==> src/rtl/island_prog_sequencer.sv <==
// island_prog_sequencer
// Sequences one floating-gate programming command: decodes the target
// row/column, settles the program path, then issues a train of hot-electron
// injection pulses separated by gaps and reports completion on done.
// Optional build macro: PROG_ERASE_EN adds the cmd_erase input and tun_en
// output so a command can instead run a single tunnelling (erase) phase.
module island_prog_sequencer #(
  parameter int NUM_ROWS   = 12,
  parameter int NUM_COLS   = 19,
  parameter int ROW_BITS   = $clog2(NUM_ROWS),
  parameter int COL_BITS   = $clog2(NUM_COLS),
  parameter int CNT_W      = 8,
  parameter int SETTLE_CYC = 4,
  parameter int PULSE_CYC  = 8,
  parameter int GAP_CYC    = 2
) (
  input  logic                clk,
  input  logic                reset,
  input  logic                cmd_valid,
  output logic                cmd_ready,
  input  logic [ROW_BITS-1:0] cmd_row,
  input  logic [COL_BITS-1:0] cmd_col,
  input  logic [CNT_W-1:0]    cmd_count,
`ifdef PROG_ERASE_EN
  input  logic                cmd_erase,
  output logic                tun_en,
`endif
  input  logic                abort,
  output logic [ROW_BITS-1:0] row_addr,
  output logic [COL_BITS-1:0] col_addr,
  output logic [NUM_ROWS-1:0] drain_sel,
  output logic                prog_en,
  output logic                vinj_pulse,
  output logic                busy,
  output logic                done,
  output logic                aborted,
  output logic                err
);

  // Phase counter is sized for the longest of the three phases.
  localparam int MAX_SP  = (SETTLE_CYC > PULSE_CYC) ? SETTLE_CYC : PULSE_CYC;
  localparam int MAX_CYC = (MAX_SP > GAP_CYC) ? MAX_SP : GAP_CYC;
  localparam int CYC_W   = $clog2(MAX_CYC + 1);

  // Counter reload values: each phase counts down to zero, so load length-1.
  localparam logic [CYC_W-1:0] SET_LD = CYC_W'(SETTLE_CYC - 1);
  localparam logic [CYC_W-1:0] PUL_LD = CYC_W'(PULSE_CYC - 1);
  localparam logic [CYC_W-1:0] GAP_LD = CYC_W'(GAP_CYC - 1);

  // One extra bit so the limit itself is representable for the range check.
  localparam logic [ROW_BITS:0] ROW_LIM = (ROW_BITS + 1)'(NUM_ROWS);
  localparam logic [COL_BITS:0] COL_LIM = (COL_BITS + 1)'(NUM_COLS);

  typedef enum logic [2:0] {
    IDLE,
    SETTLE,
    PULSE,
    GAP,
    DONE
  } state_t;

  state_t              state_q, state_d;
  logic [CYC_W-1:0]    cyc_q, cyc_d;
  logic [CNT_W-1:0]    rem_q, rem_d;
  logic [ROW_BITS-1:0] row_q, row_d;
  logic [COL_BITS-1:0] col_q, col_d;
  logic                abrt_q, abrt_d;
  logic                err_q, err_d;
  logic                erase_mode;
  logic                range_bad;
  logic                active;

`ifdef PROG_ERASE_EN
  logic                erase_q, erase_d;
  assign erase_mode = erase_q;
`else
  assign erase_mode = 1'b0;
`endif

  assign range_bad = ({1'b0, cmd_row} >= ROW_LIM) || ({1'b0, cmd_col} >= COL_LIM);

  // State, phase counter, remaining-pulse count and latched command fields.
  always_ff @(posedge clk or posedge reset) begin
    if (reset) begin
      state_q <= IDLE;
      cyc_q   <= '0;
      rem_q   <= '0;
      row_q   <= '0;
      col_q   <= '0;
      abrt_q  <= 1'b0;
      err_q   <= 1'b0;
`ifdef PROG_ERASE_EN
      erase_q <= 1'b0;
`endif
    end else begin
      state_q <= state_d;
      cyc_q   <= cyc_d;
      rem_q   <= rem_d;
      row_q   <= row_d;
      col_q   <= col_d;
      abrt_q  <= abrt_d;
      err_q   <= err_d;
`ifdef PROG_ERASE_EN
      erase_q <= erase_d;
`endif
    end
  end

  // Next-state logic: command accept, phase sequencing and abort handling.
  always_comb begin
    state_d = state_q;
    cyc_d   = cyc_q;
    rem_d   = rem_q;
    row_d   = row_q;
    col_d   = col_q;
    abrt_d  = abrt_q;
    err_d   = 1'b0;
`ifdef PROG_ERASE_EN
    erase_d = erase_q;
`endif
    case (state_q)
      IDLE: begin
        // abort is deliberately not looked at here; only an active command can be aborted
        if (cmd_valid) begin
`ifdef PROG_ERASE_EN
          if (cmd_erase) begin
            // erase is a single pulse-length phase with no address decode
            erase_d = 1'b1;
            abrt_d  = 1'b0;
            rem_d   = CNT_W'(1);
            cyc_d   = SET_LD;
            state_d = SETTLE;
          end else
`endif
          if (range_bad) begin
            err_d = 1'b1;
          end else begin
            row_d  = cmd_row;
            col_d  = cmd_col;
            rem_d  = cmd_count;
            abrt_d = 1'b0;
`ifdef PROG_ERASE_EN
            erase_d = 1'b0;
`endif
            if (cmd_count == '0) begin
              state_d = DONE;
            end else begin
              cyc_d   = SET_LD;
              state_d = SETTLE;
            end
          end
        end
      end
      SETTLE, PULSE, GAP: begin
        if (abort) begin
          abrt_d  = 1'b1;
          state_d = DONE;
        end else if (cyc_q != '0) begin
          cyc_d = cyc_q - CYC_W'(1);
        end else begin
          case (state_q)
            SETTLE: begin
              cyc_d   = PUL_LD;
              state_d = PULSE;
            end
            PULSE: begin
              rem_d = rem_q - CNT_W'(1);
              if (rem_q == CNT_W'(1)) begin
                state_d = DONE;
              end else begin
                cyc_d   = GAP_LD;
                state_d = GAP;
              end
            end
            default: begin
              cyc_d   = PUL_LD;
              state_d = PULSE;
            end
          endcase
        end
      end
      DONE: begin
        state_d = IDLE;
      end
      default: begin
        state_d = IDLE;
      end
    endcase
  end

  // Output decode: every output is a function of registered state only.
  always_comb begin
    active     = (state_q == SETTLE) || (state_q == PULSE) || (state_q == GAP);
    cmd_ready  = (state_q == IDLE);
    busy       = active;
    done       = (state_q == DONE);
    aborted    = (state_q == DONE) && abrt_q;
    err        = err_q;
    prog_en    = active && !erase_mode;
    vinj_pulse = (state_q == PULSE) && !erase_mode;
    drain_sel  = prog_en ? (NUM_ROWS'(1) << row_q) : '0;
    row_addr   = row_q;
    col_addr   = col_q;
`ifdef PROG_ERASE_EN
    tun_en     = (state_q == PULSE) && erase_mode;
`endif
  end

endmodule

==> config.mk <==
export PLATFORM = ihp-sg13g2
export DESIGN_NAME = island_prog_sequencer
export DESIGN_NICKNAME = d
export VERILOG_FILES = /design/src/rtl/island_prog_sequencer.sv
export SDC_FILE = /design/constraint.sdc
export NUM_CORES = 1
export LEC_CHECK = 0
export ABC_CLOCK_PERIOD_IN_PS = 1600
export BUFFER_PORTS_ARGS = -buffer_cell sg13g2_buf_2
export CORE_MARGIN = 25
export CORE_UTILIZATION = 40
export DETAILED_ROUTE_END_ITERATION = 12
export PLACE_DENSITY = 0.64
export SLEW_MARGIN = 15
export SYNTH_ARGS = -nofsm -noshare
export SYNTH_HDL_FRONTEND = slang
export SYNTH_SLANG_ARGS = --single-unit
==> constraint.sdc <==
create_clock -name clk -period 1.6 [get_ports clk]
set_clock_uncertainty 0.15 [all_clocks]
set_input_delay 0.08 -clock clk [delete_from_list [all_inputs] [get_ports clk]]
set_output_delay 0.08 -clock clk [all_outputs]
set_load 0.01 [all_outputs]
==> summary.txt, run 1 <==
Finish
  • Post-layout nets: approximately 270
  • Post-route cell area: 0.003603 sq mm
  • Number of fill cells: between 300 and 400
  • Synth-to-layout area growth: 31.61%
  • Multi-input gate area: between 0.001 and 0.0015 sq mm
  • Finished Layout Cells: between 200 and 300
  • Register area: approximately 0.0013 sq mm
  • # diodes: 0
  • Share of cells above drive strength 1: 0.2500

Critical path
  • Critical R2R Launch: rem_q[2]
  • CP max stage delay: around 0.24 ns
  • CP endpoint kind: primary output
  • CP Cell Sequence: nor2_2, or2_1, buf_1, buf_2, nor4_1, buf_2
  • Crit path kind: reg -> out
  • Worst path bufs/invs: 3
  • Worst path required time: approximately 1.4 ns
  • Critical Path Fanout Max: 8
  • Crit-path leading delay family: buffers and inverters
  • Critical Path Start: state_q[0]
  • Critical Path AT: around 1.2 ns
  • Crit start category: flip-flop
  • Top cell by count, worst path: buf_2
  • Worst path slowest cell: dfrbpq_1

Placement
  • Place WS: ~0.27 ns
  • GP Congestion: approximately 0.53
  • Placed Area: 0.003213 sq mm
  • PortBufs: 48
  • Post-DP HPWL: about 5.1 mm
  • Dpl cells: around 230

Route
  • WL/cell: roughly 25 microns
  • Drt initial violations: 62
  • Post-DRT Antenna Nets: 0
  • DRT Pass-1 Iters: 5
  • Post-route DRC violation count: 0
  • Final wirelength: about 6.3 mm
  • Via density: about 6
  • Via Count: ~1500

STA
  • Slew of the pin with the lowest slew margin: just under 0.4 ns
  • Slew HR: 0.8443
  • Final worst path period share: 0.9063
  • Final Max Slew Viols: 0
  • Sum Neg Setup Slack: 0 ns
  • Final setup viols: 0
  • Final Hold Fails: 0
  • Min Tclk post-route: ~1.5 ns
  • Final hold slack: slightly above 0.01 ns
  • Worst Slack Setup Final: roughly 0.15 ns
  • Max-fanout violation count: 0
  • RSZ-0062 raised after global routing: no
  • Max Clk Rate: 689.6 MHz

Synth
  • Synth warnings: 1
  • Mapped Avg Cell Area: between 15 and 20 sq um
  • Area leader, netlist: dfrbpq_1
  • Synth cell count leaders: dfrbpq_1 (26), o21ai_1 (18), nand2_1 (17)
  • Top-area cell type share of the netlist area: 0.4652
  • Unique masters post-synth: 28
  • Mapped Cells: about 170
  • Top cells by area, synth: dfrbpq_1 (47%), mux2_1 (9.3%), o21ai_1 (6.0%)
  • #FFs+latches synth: 26
  • Post-synthesis sequential area ratio: 0.4652
  • Count leader, synth: dfrbpq_1
  • Mapped cell area: roughly 0.0027 sq mm
  • Ys flop type: dfrbpq_1
  • Syn nets: around 190

CTS
  • TritonCTS Buffers: 5
  • H-tree levels: 2
  • CTS tree: done
  • Post-CTS setup buffers: 0
  • Clk slew on worst S/H paths: ~0.050 ns
  • Root buffer cell: buf_4
  • Maximum root-to-sink buffer count: 2
  • Clock Latency Late Sink: roughly 0.2 ns
  • CTS Sinks: 26

Power and ir drop
  • Register share of total power: 0.499
  • Clock network fraction of total power: 0.090
  • VDD IR max: ~4700 uV
  • Switching portion of total power: 0.3303
  • Comb pwr share: 0.412
  • Sw Pwr: about 960 uW
  • P_leak: 204.4 nW
  • Pwr Density: between 800 and 900 mW/mm^2
  • Internal power: just under 2 mW

Floorplanning
  • # Taps: 0
  • Row Count: 21
  • Initial core utilization: 0.4202
  • Io pins: 49
  • Die W: 132.7 microns
  • Die ar.: roughly 0.018 sq mm
  • Core Box Area: approximately 0.0065 sq mm
  • Die height: ~130 microns

Job
  • Total of max-cap violations: 0

GRT
  • GR Overflow Total: 0
  • Vias in the first global route: 1535
  • Antenna violations before repair: 0
  • GR Util All Layers: 0.04971
  • Largest net degree at the start of global routing: 9
  • First-pass GRT wire length: between 9 and 10 mm

Worst hold path
  • HP Start: cmd_count[1]
  • Type of the most critical hold path: in -> reg

Status
  • Outcome: finished, final reports clean
[cells by family after synthesis]
logic type | after synthesis | synth area share
AOI/OAI and AO/OA | 38 | 0.1338
xor gates and xnor gates | 1 | 0.005302
buffers and inverters | 17 | 0.04109
DFF | 26 | 0.4652
muxes | 14 | 0.09278
and+or+nand+nor | 77 | 0.2618
[layout make-up]
| type | instances | area share |
|---|---|---|
| sequential | 26 | 0.3535 |
| multi-input combinational | 130 | 0.3781 |
| clock buffer | 5 | 0.02014 |
| timing repair buffer | 78 | 0.2281 |
| clock inverter | 2 | 0.003021 |
| inverter | 11 | 0.01712 |
[worst paths after layout]
path | endpoint | slack (ns) | cells past startpoint
max | drain_sel[2] | 0.15 | 6
min reg2reg | rem_q[7] | 0.15 | 2
max in group asynchronous | cyc_q[3] | 0.96 | 3
min | rem_q[1] | 0.01 | 4
min in group asynchronous | col_addr[0] | 0.04 | 2
max reg2reg | cyc_q[2] | 0.26 | 5
[layout by cell type (no fill, tap or decap), drive strengths merged]
cell          n
or3           1
a21o          1
and2          6
o21ai        18
nor4          7
a22oi         4
or2           2
nand4         3
nand2b        5
nor2b         1
a21oi        14
nand3b        5
buf          65
nor2         17
nor3          4
mux2         14
a221oi        1
dfrbpq       26
xor2          1
or4           2
inv          13
nand2        17
nand3         7
dlygate4sd3  18
[power by group through the flow]
stage	Combinational (mW)	Sequential (mW)	Clock, mW
2_1_floorplan	0.767	1.43	0
4_1_cts	1.19	1.44	0.270
3_3_place_gp	1.15	1.45	0
3_5_place_dp	1.15	1.45	0
6_report	1.19	1.44	0.259
5_1_grt	1.32	1.48	0.287
[metrics by stage]
step                  util  total power, mW
floorplan                -            2.198
global placement    0.4932            2.605
detailed placement  0.4932            2.603
CTS                 0.5511            2.901
global route        0.5530            3.084
finish              0.5530            2.897
[layer usage]
| metal | vias up | track usage | wire length [microns] |
|---|---|---|---|
| Metal3 | 30 | 0.08337 | 3034 |
| Metal1 | 792 | - | - |
| Metal5 | - | 0 | 12 |
| Metal4 | 2 | 0.001044 | 111 |
| Metal2 | 689 | 0.1183 | 3146 |
[worst min-delay path, cell delays in order]
cell and delay [ns]:
buf_2 0.07, a21oi_1 0.07, nand2b_1 0.07, o21ai_1 0.04
[flip-flops by register name (all words and copies together), names as in the netlist]
name and cells:
rem_q 8, col_addr 5, cyc_q 4, row_addr 4
state_q 3, abrt_q 1, err 1
[timing repair]
item                                    CTS  global route
endpoints found under the setup margin    0             3
hold endpoints to repair                 18             0
gates resized for setup                   0             2
hold buffers                             18             0
Power figures use the tool's default switching activity.
==> run 2, diff against run 1 <==
--- a/config.mk
+++ b/config.mk
@@ -7,10 +7,12 @@
 export LEC_CHECK = 0
 export ABC_CLOCK_PERIOD_IN_PS = 1600
 export BUFFER_PORTS_ARGS = -buffer_cell sg13g2_buf_2
+export CELL_PAD_IN_SITES_DETAIL_PLACEMENT = 0
+export CELL_PAD_IN_SITES_GLOBAL_PLACEMENT = 1
 export CORE_MARGIN = 25
 export CORE_UTILIZATION = 40
 export DETAILED_ROUTE_END_ITERATION = 12
-export PLACE_DENSITY = 0.64
+export PLACE_DENSITY = 0.8
 export SLEW_MARGIN = 15
 export SYNTH_ARGS = -nofsm -noshare
 export SYNTH_HDL_FRONTEND = slang
==> run 2 against run 1 <==
Via count is 2.0% lower. Combinational power is essentially flat. Hold slack better by 0.00097 ns. Global-route usage grew 0.13 points. Critical endpoint is now drain_sel[3]. Largest cell class unchanged. Highest routed layer is now Metal4.
==> summary.txt, run 2 (synthesis results as in run 1) <==
Placement
  • PortBufs: between 40 and 50
  • Place WS: 0.2125 ns
  • GP Congestion: between 0.4 and 0.5
  • Post-DP HPWL: 4.948 mm

STA
  • Final Hold Fails: 0
  • Slew of the pin with the lowest slew margin: between 0.3 and 0.4 ns
  • Min Tclk post-route: between 1 and 1.5 ns
  • Max Clk Rate: 692.3 MHz
  • RSZ-0062 raised after global routing: no
  • Worst Slack Setup Final: approximately 0.16 ns
  • Max-fanout violation count: 0
  • Final Max Slew Viols: 0
  • Final worst path period share: 0.9028
  • Slew HR: 0.8567
  • Sum Neg Setup Slack: 0 ns
  • Final setup viols: 0

Critical path
  • Top cell by count, worst path: buf_2
  • CP endpoint kind: primary output
  • R2R cell count: 6
  • Crit path kind: reg -> out
  • Worst path slowest cell: dfrbpq_1
  • Crit start category: flip-flop
  • WP depth: 6
  • CP Cell Sequence: nor2_2, or2_1, buf_2, buf_1, nor4_1, buf_2
  • Worst path bufs/invs: 3
  • Critical Path AT: 1.21 ns
  • CP max stage delay: around 0.22 ns
  • Worst path required time: roughly 1.4 ns
  • Crit-path leading delay family: buffers and inverters
  • Critical Path Fanout Max: 7

Finish
  • # diodes: 0
  • Commonest non-fill, non-tap cell in the layout: buf_2
  • Largest register FFs: 8
  • Synth-to-layout area growth: 32.14%
  • Share of cells above drive strength 1: 0.2344
  • Most flops, register: rem_q
  • Post-layout nets: about 280
  • Most frequent cells in the layout: buf_2 (49), dfrbpq_1 (26), o21ai_1 (18), dlygate4sd3_1 (18), nand2_1 (17)
  • Number of fill cells: between 300 and 400

Power and ir drop
  • VDD IR max: ~9600 uV
  • Pwr Density: 804.8 mW/mm^2
  • P_leak: 201.0 nW

Job
  • Total of max-cap violations: 0

CTS
  • Clock Latency Late Sink: around 0.19 ns
  • Maximum root-to-sink buffer count: 2
  • CTS tree: done
  • TritonCTS Buffers: 5
  • H-tree levels: 2
  • Root buffer cell: buf_4
  • CTS Sinks: 26
  • Clk slew on worst S/H paths: about 0.05 ns

Worst hold path
  • Hold Path Depth: 4
  • Type of the most critical hold path: in -> reg

GRT
  • Metal3 usage: 0.07592
  • First-pass GRT wire length: roughly 9.9 mm
  • Largest net degree at the start of global routing: 9
  • GR Util All Layers: 0.05096
  • GR Util Metal4: 0
  • GRT Metal2 Usage: 0.1347
  • GR Overflow Total: 0
  • Vias in the first global route: 1527
  • Busiest grt layer: Metal2
  • Antenna violations before repair: 0

Route
  • Via density: 5.789
  • Drt initial violations: 75
  • Final wirelength: about 6.4 mm
  • Post-DRT Antenna Nets: 0
  • DRT Pass-1 Iters: 4
  • Via Count: between 1000 and 1500
  • Post-route DRC violation count: 0
  • WL/cell: ~25 microns

Floorplanning
  • Initial core utilization: 0.4202
  • Io pins: ~50
  • # Taps: 0
  • Row Count: 21
  • Die height: 132.7 microns
  • Die ar.: 0.01762 sq mm
  • Die W: around 130 microns
  • Core Box Area: around 0.0065 sq mm

Status
  • Outcome: finished, final reports clean
-- run 2: power breakdown --
part,switching (mW),internal (mW)
clock network,0.138,0.119
logic,0.647,0.572
registers,0.170,1.27
-- run 2: cell type report --
type	instances	area (sq um)	area share
sequential	26	1274	0.3521
clock inverter	2	10.89	0.003009
multi-input combinational	130	1352	0.3736
clock buffer	5	72.58	0.02006
timing repair buffer	82	847.3	0.2342
inverter	11	61.69	0.01705
-- run 2: what timing repair did --
item / in CTS / in global routing
hold buffers: 18 / 0
resized for setup: 0 / 1
setup buffers: 0 / 6
hold endpoints to repair: 18 / 0
setup endpoints to repair: 0 / 2
-- run 2: path summary, 6_finish.rpt --
kind	to	from	slack, ns
max in group asynchronous	row_addr[1]	reset	0.91
worst min-delay path	rem_q[5]	cmd_count[5]	0.01
worst min register to register	cyc_q[3]	cyc_q[3]	0.15
min in group asynchronous	state_q[2]	reset	0.09
worst max register to register	rem_q[6]	cyc_q[0]	0.23
worst max-delay path	drain_sel[3]	state_q[1]	0.16
-- run 2: layer usage --
layer	wire length, microns	vias to the layer above
Metal1	-	793
Metal3	2721	17
Metal5	0	-
Metal2	3622	672
Metal4	84	0
-- run 2: worst register-to-register path: stages, from the launching register on --
cell,delay [ns]
dfrbpq_1,0.24
nor4_2,0.24
a21oi_1,0.15
a21oi_2,0.16
buf_1,0.16
o21ai_1,0.07
a22oi_1,0.08
-- run 2: through the flow --
| step | power [mW] | hold WS [ns] | instance area [sq um] | instances | util |
|---|---|---|---|---|---|
| final | 2.912 | 0.01119 | 3618 | 256 | 0.5553 |
| after CTS | 2.880 | 0.0001279 | 3573 | 250 | 0.5483 |
| after global placement | 2.597 | 0.1099 | 3195 | 225 | 0.4904 |
| after global routing | 3.123 | 0.007640 | 3618 | 256 | 0.5553 |
| after floorplan | 2.198 | 0.02348 | 2738 | 173 | - |
| after detailed placement | 2.587 | 0.1099 | 3195 | 225 | 0.4904 |
==> run 3, diff against run 2 <==
--- a/config.mk
+++ b/config.mk
@@ -10,9 +10,10 @@
 export CELL_PAD_IN_SITES_DETAIL_PLACEMENT = 0
 export CELL_PAD_IN_SITES_GLOBAL_PLACEMENT = 1
 export CORE_MARGIN = 25
-export CORE_UTILIZATION = 40
+export CORE_UTILIZATION = 41
 export DETAILED_ROUTE_END_ITERATION = 12
-export PLACE_DENSITY = 0.8
+export PLACE_DENSITY = 0.82
+export SKIP_CTS_REPAIR_TIMING = 1
 export SLEW_MARGIN = 15
 export SYNTH_ARGS = -nofsm -noshare
 export SYNTH_HDL_FRONTEND = slang
==> run 3 against run 2 <==
The flow now finishes with violations (negative hold slack). Power decreased by 1.2%. Via count decreased by 0.61%. Utilization decreased by 0.81 points. Worst setup slack got worse by 0.0085 ns. Count of clock-buffer cells in the layout unchanged. Register-to-register slack got worse by 0.07 ns. Highest routed layer unchanged.
==> summary.txt, run 3 (synthesis results as in run 1) <==
Status
  • Outcome: complete, but fails checks
  • Failing checks: negative hold slack

Critical path
  • Crit start category: primary input
  • Worst path bufs/invs: 3
  • Crit path kind: in -> reg
  • CP max stage delay: 0.36 ns
  • CP Cell Sequence: dlygate4sd3_1, buf_2, nand2_1, nand4_1, a21oi_2, buf_1, o21ai_1, a22oi_1
  • Crit-path leading delay family: buffers and inverters
  • Worst path required time: approximately 1.5 ns
  • Critical Path AT: 1.36 ns
  • Critical Path Fanout Max: 8
  • CP endpoint kind: flip-flop
  • Worst path slowest cell: dlygate4sd3_1

Finish
  • Commonest non-fill, non-tap cell in the layout: buf_2
  • Register area: between 0.001 and 0.0015 sq mm
  • Most flops, register: rem_q
  • Multi-input gate area: between 0.001 and 0.0015 sq mm
  • # diodes: 0
  • Synth-to-layout area growth: 28.69%
  • Finished Layout Cells: 248
  • Number of fill cells: roughly 390
  • Post-route cell area: approximately 0.0035 sq mm
  • Largest register FFs: 8
  • Fin util: 0.5472
  • Most frequent cells in the layout: buf_2 (49), dfrbpq_1 (26), o21ai_1 (18), nand2_1 (17), nor2_1 (15)
  • Share of cells above drive strength 1: 0.2419
  • Post-layout nets: ~270

Placement
  • Place WS: 0.2215 ns
  • Dpl cells: roughly 230
  • GP Congestion: ~0.49
  • Placed Area: 0.003210 sq mm
  • PortBufs: between 40 and 50
  • Post-DP HPWL: approximately 5 mm

Route
  • Metal4 routed wirelength: about 76 microns
  • Metal3 wire length: around 2.6 mm
  • DRT Pass-1 Iters: 4
  • Via Count: roughly 1500
  • Final wirelength: around 6.3 mm
  • Metal2 WL: roughly 3.7 mm
  • Post-route DRC violation count: 0
  • Via density: 5.940
  • WL/cell: approximately 26 microns
  • Drt initial violations: between 80 and 90
  • Post-DRT Antenna Nets: 0

GRT
  • Antenna violations before repair: 0
  • GR Util All Layers: 0.04690
  • First-pass GRT wire length: between 9 and 10 mm
  • GR Overflow Total: 0
  • Vias in the first global route: between 1000 and 1500
  • Largest net degree at the start of global routing: 9

CTS
  • CTS tree: done
  • TritonCTS Buffers: 5
  • H-tree levels: 2
  • Clk slew on worst S/H paths: 0.05 ns
  • Root buffer cell: buf_4
  • Maximum root-to-sink buffer count: 2
  • Clock Latency Late Sink: about 0.19 ns
  • CTS Sinks: 26

Power and ir drop
  • Power consumption: 2.877 mW
  • P_leak: ~200 nW
  • VDD IR max: about 5500 uV
  • Pwr Density: around 820 mW/mm^2

Floorplanning
  • Initial core utilization: 0.4252
  • # Taps: 0
  • Row Count: 21
  • Io pins: a little under 50
  • Core Box Area: roughly 0.0064 sq mm
  • Die W: around 130 microns
  • Die height: roughly 130 microns
  • Die ar.: 0.01735 sq mm

STA
  • Max Clk Rate: roughly 690 MHz
  • Final Max Slew Viols: 0
  • Sum Neg Setup Slack: 0 ns
  • Final Hold Fails: 1
  • Final worst path period share: 0.9081
  • Slew of the pin with the lowest slew margin: 0.3901 ns
  • Final hold slack: -0.01387 ns
  • Max-fanout violation count: 0
  • Worst Slack Setup Final: 0.1471 ns
  • Final setup viols: 0
  • Slew HR: 0.8444
  • Min Tclk post-route: 1.453 ns
  • RSZ-0062 raised after global routing: no

Worst hold path
  • Type of the most critical hold path: in -> reg

Job
  • Total of max-cap violations: 0
[run 3: cell types whose count changed in the layout (fill, tap and decap cells not counted), sizes merged]
cell | previous run | this run
buf | 69 | 65
dlygate4sd3 | 18 | 14
[run 3: power by group]
group	switching (mW)	total [mW]	internal, mW
logic	0.639	1.18	0.541
clock network	0.137	0.256	0.119
registers	0.176	1.44	1.27
total	0.952	2.88	1.93
[run 3: final timing paths]
path / start / to / slack, ns / cells past startpoint
hold reg to reg: abrt_q / abrt_q / 0.16 / 2
setup reg to reg: cyc_q[0] / rem_q[3] / 0.16 / 6
hold / removal: cmd_count[4] / rem_q[4] / -0.01 / 3
min in group asynchronous: reset / state_q[0] / 0.06 / 2
setup / recovery: cmd_row[3] / rem_q[3] / 0.15 / 8
max in group asynchronous: reset / rem_q[6] / 0.96 / 3
[run 3: metal layers]
layer   track usage  vias up  share of wire
Metal5            0        -              0
Metal4            0        0          0.012
Metal3      0.07137       17           0.41
Metal2       0.1220      676           0.58
Metal1            -      780              -
[run 3: worst register-to-register path: stages (launching register included)]
cell and delay [ns]:
dfrbpq_1 0.24, nor4_2 0.25, a21oi_1 0.15, a21oi_2 0.14, buf_1 0.19, o21ai_1 0.08
a22oi_1 0.10
[run 3: final cells by class]
cell class / count / area share
Sequential cell: 26 / 0.3615
Multi-Input combinational cell: 130 / 0.3836
Clock buffer: 5 / 0.02060
Inverter: 11 / 0.01751
Timing Repair Buffer: 74 / 0.2137
Clock inverter: 2 / 0.003090
